### src/rtl/conv8_ctrl.sv
// conv8_ctrl: tile sequencer for the 8-row 3x3 convolution core.
//
// Accepts a tile command. Fetches three weight columns and n_cols pixel columns from
// single-cycle-latency buffers and feeds them to the core. Keeps core_en high through the
// pipeline drain, tags each valid output column with res_valid/res_idx, and ends each tile
// with a one-cycle done pulse. err is raised together with done on an illegal n_cols or an
// abort.
//
// Ports:
//   clk, rst           clock (rising edge), asynchronous active-high reset
//   start, n_cols      tile request and its column count (sampled when idle)
//   abort              terminate the running tile
//   busy, done, err    tile status
//   w_rd, w_addr       weight buffer read strobe / column index; w_rdata returns a cycle later
//   x_rd, x_addr       feature buffer read strobe / column index; x_rdata returns a cycle later
//   core_en            core enable
//   core_r, core_f     core pixel / weight inputs, zero when no read returned this cycle
//   res_valid, res_idx core sums hold output column res_idx
module conv8_ctrl #(
  parameter int unsigned WIDTH    = 8,
  parameter int unsigned MAX_COLS = 64,
  parameter int unsigned COL_W    = $clog2(MAX_COLS + 1),
  parameter int unsigned CORE_LAT = 3
) (
  input  logic                 clk,
  input  logic                 rst,
  input  logic                 start,
  input  logic [COL_W-1:0]     n_cols,
  input  logic                 abort,
  output logic                 busy,
  output logic                 done,
  output logic                 err,
  output logic                 w_rd,
  output logic [1:0]           w_addr,
  input  logic [3*WIDTH-1:0]   w_rdata,
  output logic                 x_rd,
  output logic [COL_W-1:0]     x_addr,
  input  logic [8*WIDTH-1:0]   x_rdata,
  output logic                 core_en,
  output logic [8*WIDTH-1:0]   core_r,
  output logic [3*WIDTH-1:0]   core_f,
  output logic                 res_valid,
  output logic [COL_W-1:0]     res_idx
);

  // The tile cycle counter must reach n_cols + CORE_LAT + 2.
  localparam int unsigned CYC_W = $clog2(MAX_COLS + CORE_LAT + 3);

  typedef enum logic [1:0] {StIdle, StRun, StDrain} state_e;

  state_e             state_q, state_d;
  logic [CYC_W-1:0]   cyc_q, cyc_d;
  logic [COL_W-1:0]   n_q, n_d;
  logic               busy_q, busy_d;
  logic               done_q, done_d;
  logic               err_q, err_d;
  logic               w_rd_q, w_rd_d;
  logic [1:0]         w_addr_q, w_addr_d;
  logic               x_rd_q, x_rd_d;
  logic [COL_W-1:0]   x_addr_q, x_addr_d;
  logic               core_en_q, core_en_d;
  logic               res_valid_q, res_valid_d;
  logic [COL_W-1:0]   res_idx_q, res_idx_d;
  // Read-returned flags: buffer data is valid in the cycle after a strobe.
  logic               x_vld_q, x_vld_d;
  logic               w_vld_q, w_vld_d;

  logic               legal;
  logic [CYC_W-1:0]   cyc_nx;
  logic [CYC_W-1:0]   n_ext;
  logic [CYC_W-1:0]   end_cyc;

  assign legal   = (n_cols >= COL_W'(3)) && (n_cols <= COL_W'(MAX_COLS));
  assign cyc_nx  = cyc_q + CYC_W'(1);
  assign n_ext   = CYC_W'(n_q);
  assign end_cyc = n_ext + CYC_W'(CORE_LAT + 2);

  // Registered outputs for the next cycle are derived from the next tile-cycle index cyc_nx.
  always_comb begin
    state_d     = state_q;
    cyc_d       = cyc_q;
    n_d         = n_q;
    busy_d      = 1'b0;
    done_d      = 1'b0;
    err_d       = 1'b0;
    w_rd_d      = 1'b0;
    w_addr_d    = '0;
    x_rd_d      = 1'b0;
    x_addr_d    = '0;
    core_en_d   = 1'b0;
    res_valid_d = 1'b0;
    res_idx_d   = res_valid_q ? res_idx_q + COL_W'(1) : res_idx_q;
    x_vld_d     = x_rd_q;
    w_vld_d     = w_rd_q;

    unique case (state_q)
      StIdle: begin
        if (start) begin
          if (legal) begin
            state_d   = StRun;
            n_d       = n_cols;
            cyc_d     = CYC_W'(1);
            busy_d    = 1'b1;
            x_rd_d    = 1'b1;
            w_rd_d    = 1'b1;
            res_idx_d = '0;
          end else begin
            done_d = 1'b1;
            err_d  = 1'b1;
          end
        end
      end
      StRun, StDrain: begin
        if (abort) begin
          // Kill data returning from reads already in flight as well.
          state_d = StIdle;
          done_d  = 1'b1;
          err_d   = 1'b1;
          x_vld_d = 1'b0;
          w_vld_d = 1'b0;
        end else if (cyc_nx == end_cyc) begin
          state_d = StIdle;
          done_d  = 1'b1;
        end else begin
          cyc_d       = cyc_nx;
          busy_d      = 1'b1;
          core_en_d   = 1'b1;
          x_rd_d      = (cyc_nx <= n_ext);
          w_rd_d      = (cyc_nx <= CYC_W'(3));
          x_addr_d    = x_rd_d ? cyc_q[COL_W-1:0] : '0;
          w_addr_d    = w_rd_d ? cyc_q[1:0] : 2'd0;
          res_valid_d = (cyc_nx >= CYC_W'(CORE_LAT + 4)) &&
                        (cyc_nx <= n_ext + CYC_W'(CORE_LAT + 1));
          state_d     = x_rd_d ? StRun : StDrain;
        end
      end
      default: state_d = StIdle;
    endcase
  end

  always_ff @(posedge clk or posedge rst) begin
    if (rst) begin
      state_q     <= StIdle;
      cyc_q       <= '0;
      n_q         <= '0;
      busy_q      <= 1'b0;
      done_q      <= 1'b0;
      err_q       <= 1'b0;
      w_rd_q      <= 1'b0;
      w_addr_q    <= '0;
      x_rd_q      <= 1'b0;
      x_addr_q    <= '0;
      core_en_q   <= 1'b0;
      res_valid_q <= 1'b0;
      res_idx_q   <= '0;
      x_vld_q     <= 1'b0;
      w_vld_q     <= 1'b0;
    end else begin
      state_q     <= state_d;
      cyc_q       <= cyc_d;
      n_q         <= n_d;
      busy_q      <= busy_d;
      done_q      <= done_d;
      err_q       <= err_d;
      w_rd_q      <= w_rd_d;
      w_addr_q    <= w_addr_d;
      x_rd_q      <= x_rd_d;
      x_addr_q    <= x_addr_d;
      core_en_q   <= core_en_d;
      res_valid_q <= res_valid_d;
      res_idx_q   <= res_idx_d;
      x_vld_q     <= x_vld_d;
      w_vld_q     <= w_vld_d;
    end
  end

  assign busy      = busy_q;
  assign done      = done_q;
  assign err       = err_q;
  assign w_rd      = w_rd_q;
  assign w_addr    = w_addr_q;
  assign x_rd      = x_rd_q;
  assign x_addr    = x_addr_q;
  assign core_en   = core_en_q;
  assign res_valid = res_valid_q;
  assign res_idx   = res_idx_q;
  assign core_r    = x_vld_q ? x_rdata : '0;
  assign core_f    = w_vld_q ? w_rdata : '0;

endmodule

### config.mk
export PLATFORM = ihp-sg13g2
export DESIGN_NAME = conv8_ctrl
export DESIGN_NICKNAME = d
export VERILOG_FILES = /design/src/rtl/conv8_ctrl.sv
export SDC_FILE = /design/constraint.sdc
export NUM_CORES = 1
export LEC_CHECK = 0
export BUFFER_PORTS_ARGS = -buffer_cell sg13g2_buf_2
export CAP_MARGIN = 20
export CORE_UTILIZATION = 40
export CTS_CLUSTER_SIZE = 4
export DETAILED_ROUTE_END_ITERATION = 16
export HOLD_SLACK_MARGIN = 0.05
export PLACE_DENSITY_LB_ADDON = 0.2
export SLEW_MARGIN = 20
export SYNTH_ARGS = -nofsm -noshare
export SYNTH_HDL_FRONTEND = slang
export SYNTH_SLANG_ARGS = --single-unit
### constraint.sdc
create_clock -name clk -period 5.05 [get_ports clk]
set_clock_uncertainty 0.15 [all_clocks]
set_input_delay 0.505 -clock clk [delete_from_list [all_inputs] [get_ports clk]]
set_output_delay 0.505 -clock clk [all_outputs]
set_load 0.02 [all_outputs]
# Yosys cells after proc, flatten, opt, wreduce, memory -nomap -nowiden

Index checks and enable logic that the tools add are counted.

Flip-flop bits (word level): 41
Output and inout bits: 111

Add/sub/neg operators: 4
Equal/unequal tests: 7
Magnitude comparators: 6
Multiplexer cells: 51
Reduce and logical (&&, ||, !) cells: 8

Operator list:

| operator                                                          | number |
|---|---|
| 2-to-1 mux 7 bit                                                  | 12 |
| 2-to-1 mux 64 bit                                                 | 1 |
| 2-to-1 mux 24 bit                                                 | 1 |
| 2-to-1 mux 1 bit                                                  | 21 |
| 2-to-1 mux 2 bit                                                  | 9 |
| adder 7 x 1 -> 7 bit, second input constant                       | 2 |
| adder 7 x 3 -> 7 bit, second input constant                       | 2 |
| <= comparator 7 bit                                               | 2 |
| case mux 7 bit (2 select lines)                                   | 1 |
| case mux 1 bit (2 select lines)                                   | 5 |
| inequality test 2 bit, second input constant                      | 4 |
| equality test 7 bit                                               | 1 |
| greater-or-equal comparator 7 x 2 -> 1 bit, second input constant | 1 |
| greater-or-equal comparator 7 x 3 -> 1 bit, second input constant | 1 |
| <= comparator 7 x 2 -> 1 bit, second input constant               | 1 |
| <= comparator 7 bit, second input constant                        | 1 |
| AND reduction 5 bit                                               | 1 |
| case mux 2 bit (2 select lines)                                   | 1 |
| AND reduction 3 bit                                               | 1 |
| equality test 2 x 1 -> 1 bit, second input constant               | 1 |
| equality test 2 bit, second input constant                        | 1 |
| logical AND 1 bit                                                 | 2 |
| logical NOT 2 bit                                                 | 1 |
| AND reduction 2 bit                                               | 1 |
| 2 further kinds                                                   | 2 |

# Depth between registers and ports, before layout

Gate-level depths: netlist (run 1).

Word-level depth: 6
Depth in mapped cells: 10
Mapped depth without buffers: 7

# Least setup slack after synthesis (run 1)

Ideal clock, no wire load.

Kind: flip-flop to flip-flop
From: register cyc_q[3]
To: register x_addr_q[6] (netlist: x_addr[6])
Buffers on the path: 2
Cell stages (with the launch flop): 10
Setup time: 0.117 ns
Period minus slack after synthesis: 1.626 ns
Data arrival time: 1.359 ns
Path slack: 3.424 ns
Cells stage by stage: dfrbpq_1 -> buf_16 -> and4_2 -> and3_2 -> xor2_1 -> nor3_1 -> a21oi_2 -> a221oi_1 -> buf_4 -> and2_1

Longest elaborated chain between the ends: 6

Ends and longest elaborated chain:

| what                   | line | text |
|---|---|---|
| from (decl)            | 52   | `logic [CYC_W-1:0] cyc_q, cyc_d;` |
| from (signal assigned) | 160  | `cyc_q <= cyc_d;` |
| adder 7 x 1 -> 7 bit * | 74   | `assign cyc_nx = cyc_q + CYC_W'(1);` |
| <= comparator 7 bit    | 128  | `x_rd_d = (cyc_nx <= n_ext);` |
| 2-to-1 mux 7 bit       | 130  | `x_addr_d = x_rd_d ? cyc_q[COL_W-1:0] : '0;` |
| 2-to-1 mux 7 bit *     | 121  | `end else if (cyc_nx == end_cyc) begin` |
| 2-to-1 mux 7 bit *     | 114  | `if (abort) begin` |
| 2-to-1 mux 7 bit *     | 96   | `unique case (state_q)` |
| net x_addr_d[6]        | 60   | `logic [COL_W-1:0] x_addr_q, x_addr_d;` |
| to (signal assigned)   | 168  | `x_addr_q <= x_addr_d;` |
| to (decl)              | 60   |  |

The timed path passes the listed nets; every way through them passes the cells marked *.
A chain may end at the register's enable or synchronous reset.

# Worst setup path in the final report (run 1)

From: register cyc_q[1]
To: register cyc_q[0]

Longest elaborated chain between the ends: 4

Ends and longest elaborated chain:

| what                            | line |
|---|---|
| adder 7 x 1 -> 7 bit            | 74 |
| equality test 7 bit             | 121 |
| inequality test 2 bit (no line) | -- |
| AND reduction 5 bit (no line)   | -- |

No other way between the ends.

==> flow_metrics.py, run 1 <==
metrics = {
    "pwr": {
        "swShare_pct": 40.3,
        "combPwrFrac_pct": 53.9,
        "p_int_uw": 1000,
        "power_frac_seq_pct": 37.4,
        "irDropWorstVdd_uv": 4000,
        "p_per_area_nw_per_um2": 223,
        "p_clk_share_pct": 8.6,
        "p_leak_uw": 0.406,
        "switchingPower_uw": 675,
    },
    "floorplanning": {
        "die_w_um": 153,
        "die_y_um": 153,
        "num_rows": 30,
        "io_pins": 210,
        "tapCellCount": 0,
        "core_um2": 13300,
        "design.die.area_um2": 23400,
        "start_util_pct": 41.8,
    },
    "timing": {
        "worst_pin_slew_ns": 0.506,
        "setup_violations": 0,
        "drv_fanout": 0,
        "relSlewSlack_pct": 79.8,
        "hold_slack_ns": 0.129,
        "fmax_ghz": 0.444,
        "drv_slew": 0,
        "setup_tns_ns": 0,
        "grt_setup_unrepaired": "no",
        "final_hold_viol_count": 0,
        "setup_ws_ns": 2.80,
        "post-route-min-period_ns": 2.25,
        "finalCritPeriodShare_pct": 44.6,
    },
    "drt": {
        "avgRoutedWirePerCell_um": 27.2,
        "dr_wl_metal3_um": 8870,
        "drt_iter0_markers": 188,
        "drc": 0,
        "wl_um": 17300,
        "metal2Wirelength_um": 7910,
        "drtAntennaViolNets": 0,
        "drt_pass1_iterations": 4,
        "vias_per_cell": 5.63,
        "highest_layer": "Metal5",
        "wl_metal4_um": 495,
        "vias": 3575,
    },
    "placement": {
        "place_worst_setup_slack_ns": 2.87,
        "gp_congestion": 0.738,
        "numPortBuffers": 209,
        "hpwl_um": 15000,
        "placed_area_um2": 7350,
    },
    "yosys": {
        "syn_nets": 501,
        "yosysSeqAreaShare_pct": 36.2,
        "yosysTopAreaCell": "dfrbpq_1",
        "syn_area_per_cell_um2": 13.8,
        "synthDistinctLibCells": 40,
        "synthTopCellsByArea": "dfrbpq_1 36%, and2_1 17%, o21ai_1 4.7%",
        "synth-warning-count": 1,
        "yosysTopAreaCellShare_pct": 36.2,
        "ys_ff_latch": 41,
        "synth_area_um2": 5550,
        "ys.flop_type": "dfrbpq_1",
        "syn_inst": 402,
    },
    "global_route": {
        "grt_pass1_vias": 3405,
        "grt.total_usage_pct": 9.80,
        "grt_pass1_wl_um": 25800,
        "antenna_found_initial": 0,
        "grt_max_degree": 9,
        "grt_overflow": 0,
    },
    "clock_network": {
        "clockBufferDepth": 2,
        "insertion_delay_ns": 0.23,
        "holdBufCountCts": 0,
        "cts_setup_buffers": 0,
        "cts.clk_slew.worst_paths_ns": 0.04,
        "h-tree-depth": 3,
        "cts-root-buf": "buf_4",
        "clkSinkCount": 41,
        "tritoncts": "built",
        "cts_buffers": 9,
        "ctsResizeCount": 0,
    },
    "cells_and_area": {
        "antennaDiodeCount": 0,
        "nFillCells": 768,
        "syn2layout_area_growth_pct": 35.3,
        "drive_above_1_share_pct": 36.1,
        "final_nets": 729,
        "utilization_pct": 56.6,
        "final_area_um2": 7520,
    },
    "setup_path": {
        "cpMaxStageDelayCell": "nand3_1",
        "endpoint_kind": "flip-flop",
        "worstSetupPathType": "flip-flop to flip-flop",
        "crit_buf_inv": 1,
        "cp-start-kind": "flip-flop",
        "reg2reg_from": "cyc_q[1]",
        "worst-r2r-setup-slack_ns": 2.80,
        "crit_path_max_incr_delay_ns": 0.36,
        "reg2regPathDepth": 8,
        "path_max_fanout": 8,
        "required_ns": 5.00,
        "timing.rr.end": "cyc_q[0]",
        "worstPathCellList": "buf_1 > nand3_1 > nor4_2 > a221oi_1 > a221oi_1 > nand3_1 > mux2_1 > a22oi_1",
        "critPathTopFamily": "simple AND/OR/NAND/NOR gates",
        "arrival_ns": 2.20,
    },
    "min_path": {
        "hp-start": "w_rd",
        "hold_end": "w_vld_q",
        "min_path_type": "flip-flop to flip-flop",
        "min_path_cells": 1,
    },
    "status": {
        "outcome": "finished clean",
    },
    "flow_run": {
        "cap_violations": 0,
    },
}
state kept, by name, summed over array words and instances (netlist names):
register / flops
x_vld_q: 1
w_vld_q: 1
w_addr: 2
core_en: 1
n_ext: 7
busy: 1
res_idx: 7
cyc_q: 7
res_valid: 1
x_rd: 1
x_addr: 7
state_q: 2
w_rd: 1
done: 1
err: 1
stage by stage:
stage | total power (uW) | std cells
floorplan | 1250 | 402
global placement | 1520 | 619
detailed placement | 1530 | 619
CTS | 1670 | 635
global route | 1780 | 635
finish | 1680 | 635
cells in the final DEF, fill, tap and decap left out, drive strengths merged, types with 9 or more instances in the layout:
cell type	count
a21oi	17
and2	106
buf	256
dfrbpq	41
inv	20
nand2	28
nand3	20
nand4	9
nor2	27
nor3	11
o21ai	29
xnor2	11
power by group through the flow:
stage / Sequential (uW) / Combinational [uW] / Clock (uW)
after floorplan: 632 / 618 / 0
final: 628 / 904 / 145
after detailed placement: 634 / 892 / 0
after global placement: 631 / 890 / 0
after global routing: 639 / 978 / 164
after CTS: 628 / 896 / 149
Yosys cell counts (2+ instances only):
master    number
xor2_1         8
buf_8          4
and4_1         2
a22oi_1        5
or3_1          2
nand4_1        9
or2_1          4
dfrbpq_1      41
o21ai_1       29
mux2_1         2
a221oi_1       8
nand2_1       27
nor3_2         2
nand3_1       20
nand2b_1       5
nor3_1         9
buf_4          6
and3_1         4
nand3b_1       2
a21oi_1       16
and2_1       105
nor2_2         2
xnor2_1       11
buf_2          4
inv_1         13
nor2_1        25
a21o_1         2
nor2b_1        8
buf_1         14
nor4_1         3
area by class of cell:
cell class	count	area, um2	share of cell area [%]
flip-flops and latches	41	2010	26.7
multi-input cells	318	3100	41.2
clock inverters	7	38.1	0.507
inverters	13	70.8	0.942
repair buffers	247	2170	28.9
clock buffers	9	131	1.74
worst max-delay path by stage:
stage | startpoint | end | slack (ns) | cells after the start
floorplan | cyc_q[3] | x_addr[6] | 3.42 | 9
global placement | n_cols[2] | cyc_q[6] | 2.92 | 7
detailed placement | cyc_q[1] | x_addr[5] | 2.87 | 9
CTS | cyc_q[1] | x_addr[5] | 2.84 | 9
global route | cyc_q[1] | x_addr[5] | 2.64 | 9
finish | cyc_q[1] | cyc_q[0] | 2.80 | 8
per-layer routing:
layer	global-route usage [%]	up-vias
Metal1	-	1836
Metal2	22.3	1640
Metal3	17.1	96
Metal4	0.410	3
Metal5	0	-
cells by family (layout without fill, tap and decap cells):
group	after synthesis	after routing	share of synthesized area, %
xor gates and xnor gates	19	19	4.97
AOI/OAI and AO/OA	61	61	11.1
and+or+nand+nor	236	236	39.0
buffers and inverters	43	276	8.10
DFF	41	41	36.2
muxes	2	2	0.653
(Power assumes the default switching activity.)
==> run 2: changes to the inputs <==
Settings changed: ABC_AREA set to 1.
Clock period 5.05 ns to 1.9 ns, I/O delays scaled along.
==> flow_metrics.py, run 2 <==
metrics = {
    "min_path": {
        "min_path_type": "input port to flip-flop",
    },
    "yosys": {
        "ys.flop_type": "dfrbpq_1",
        "synthDistinctLibCells": 23,
        "synth-warning-count": 1,
        "synth.most_common_cell": "nand2_1",
        "yosysTopAreaCellShare_pct": 39.8,
        "synthTopCellsByCount": "152 x nand2_1, 126 x inv_1, 41 x dfrbpq_1",
        "syn_nets": 554,
        "yosysSeqAreaShare_pct": 39.8,
        "syn_inst": 455,
        "ys_ff_latch": 41,
        "syn_area_per_cell_um2": 11.1,
        "synthTopCellsByArea": "dfrbpq_1 40%, nand2_1 22%, inv_1 14%",
        "synth_area_um2": 5050,
        "yosysTopAreaCell": "dfrbpq_1",
    },
    "timing": {
        "worst_pin_slew_ns": 0.266,
        "drv_fanout": 0,
        "setup_tns_ns": 0,
        "fmax_ghz": 0.560,
        "post-route-min-period_ns": 1.79,
        "setup_violations": 0,
        "drv_slew": 0,
        "finalCritPeriodShare_pct": 94.0,
        "relSlewSlack_pct": 89.4,
        "final_hold_viol_count": 0,
    },
    "setup_path": {
        "cpMaxStageDelayCell": "dfrbpq_2",
        "endpoint_kind": "flip-flop",
        "path_max_fanout": 7,
        "required_ns": 1.87,
        "crit_path_max_incr_delay_ns": 0.24,
        "worstPathCellList": "nand3_1 > buf_4 > o21ai_1 > nand2_2 > nand2_2 > nand2_2 > xnor2_1 > nor2_2 > nor2b_2 > nand3_1 > buf_2 > nand3_1 > nand2_1",
        "worstSetupPathType": "flip-flop to flip-flop",
        "arrival_ns": 1.75,
        "cp-start-kind": "flip-flop",
    },
    "floorplanning": {
        "start_util_pct": 41.2,
        "die_w_um": 147,
        "die_y_um": 147,
        "core_um2": 12300,
        "design.die.area_um2": 21700,
        "io_pins": 210,
        "num_rows": 29,
        "tapCellCount": 0,
    },
    "cells_and_area": {
        "final_nets": 798,
        "mostFrequentLayoutCells": "211 x buf_2, 150 x nand2_1, 130 x inv_1",
        "syn2layout_area_growth_pct": 46.4,
        "drive_above_1_share_pct": 34.2,
        "final_cells": 704,
        "layout_commonest_cell": "buf_2",
        "antennaDiodeCount": 0,
    },
    "global_route": {
        "grt_util_metal2_pct": 21.7,
        "top_usage_layer": "Metal2",
        "use_metal4_pct": 0,
        "grt_pass1_vias": 3118,
        "antenna_found_initial": 0,
        "grt_max_degree": 9,
        "use_metal3_pct": 16.0,
        "grt_overflow": 0,
        "grt_pass1_wl_um": 22400,
        "grt.total_usage_pct": 9.26,
    },
    "clock_network": {
        "insertion_delay_ns": 0.23,
        "cts-root-buf": "buf_4",
        "tritoncts": "built",
        "cts.clk_slew.worst_paths_ns": 0.05,
        "cts_buffers": 9,
        "h-tree-depth": 3,
        "clkSinkCount": 41,
        "clockBufferDepth": 2,
    },
    "placement": {
        "hpwl_um": 13700,
        "numPortBuffers": 209,
        "place_inst": 679,
        "gp_congestion": 0.551,
    },
    "drt": {
        "drtAntennaViolNets": 0,
        "drc": 0,
        "drt_iter0_markers": 159,
        "wl_um": 15700,
        "avgRoutedWirePerCell_um": 22.2,
        "vias": 3306,
        "vias_per_cell": 4.70,
        "drt_pass1_iterations": 4,
    },
    "status": {
        "outcome": "finished clean",
    },
    "pwr": {
        "irDropWorstVdd_uv": 6770,
        "p_leak_uw": 0.338,
        "p_total_uw": 2690,
        "p_per_area_nw_per_um2": 363,
    },
    "flow_run": {
        "cap_violations": 0,
    },
}
[run 2: cell count changes in the layout (fill, tap and decap cells not counted), moves of 6 or more]
| cell | previous run | this run |
|---|---|---|
| dlygate4sd3_1 | 0 | 7 |
| a221oi_1 | 8 | 0 |
| xor2_1 | 8 | 2 |
| nand4_1 | 9 | 2 |
| and2_1 | 105 | 4 |
| buf_1 | 38 | 25 |
| inv_1 | 20 | 130 |
| nand2_2 | 1 | 8 |
| nand2_1 | 27 | 150 |
| nor2_1 | 25 | 33 |
| o21ai_1 | 29 | 12 |
| a21oi_1 | 16 | 10 |
[run 2: worst paths after layout]
check	startpoint	endpoint	slack, ns	cells after the start
max reg2reg	cyc_q[0]	cyc_q[0]	0.11	13
min in group asynchronous	rst	w_rd	0.16	2
max	cyc_q[0]	cyc_q[0]	0.11	13
min reg2reg	x_rd	x_vld_q	0.13	1
min	abort	x_vld_q	0.07	4
max in group asynchronous	rst	n_ext[5]	1.01	4
[run 2: power by group]
| part | switching, uW | total [uW] | internal (uW) |
|---|---|---|---|
| clock network | 208 | 394 | 185 |
| registers | 63.3 | 1350 | 1290 |
| logic | 568 | 941 | 373 |
| total | 839 | 2690 | 1850 |
[run 2: per-layer routing]
metal	part of all wire, %	wire length, um
Metal2	49	7620
Metal3	50	7850
Metal4	1.2	195
Metal5	0	0
[run 2: area by class of cell]
cell class / instances / area, um2
clock buffers: 9 / 131
clock inverters: 7 / 38.1
fillers: 749 / 4870
inverters: 126 / 691
multi-input cells: 276 / 2270
flip-flops and latches: 41 / 2010
repair buffers: 245 / 2250
[run 2: cell families (layout without fill, tap and decap cells)]
group / after synthesis / count (layout) / share of synthesized area [%]
DFF: 41 / 41 / 39.8
AOI/OAI and AO/OA: 25 / 25 / 4.67
and+or+nand+nor: 241 / 241 / 37.2
xor gates and xnor gates: 10 / 10 / 2.87
buffers and inverters: 138 / 387 / 15.5
[run 2: metrics by stage]
step	setup WS [ns]	util, %	hold slack, ns	cell area, um2
after floorplan	0.263	-	0.126	5050
after global placement	0.163	57.6	0.114	7070
after detailed placement	0.0546	57.6	0.118	7070
after CTS	0.0393	60.0	0.0766	7350
after global routing	-0.00632	60.3	0.0620	7390
final	0.113	60.3	0.0706	7390
[run 2: timing repair]
item                                    CTS  global route
hold endpoints to repair                  7             0
setup buffers                             0             3
hold buffers                              7             0
gates resized for setup                   0             9
endpoints found under the setup margin    0            19
[run 2: critical path: cells and delay by family, from the launching register on]
family / cells / cell delay (ns)
compound gates: 1 / 0.13
xor+xnor: 1 / 0.10
buf+inv: 2 / 0.26
flops: 1 / 0.24
simple gates: 9 / 0.80
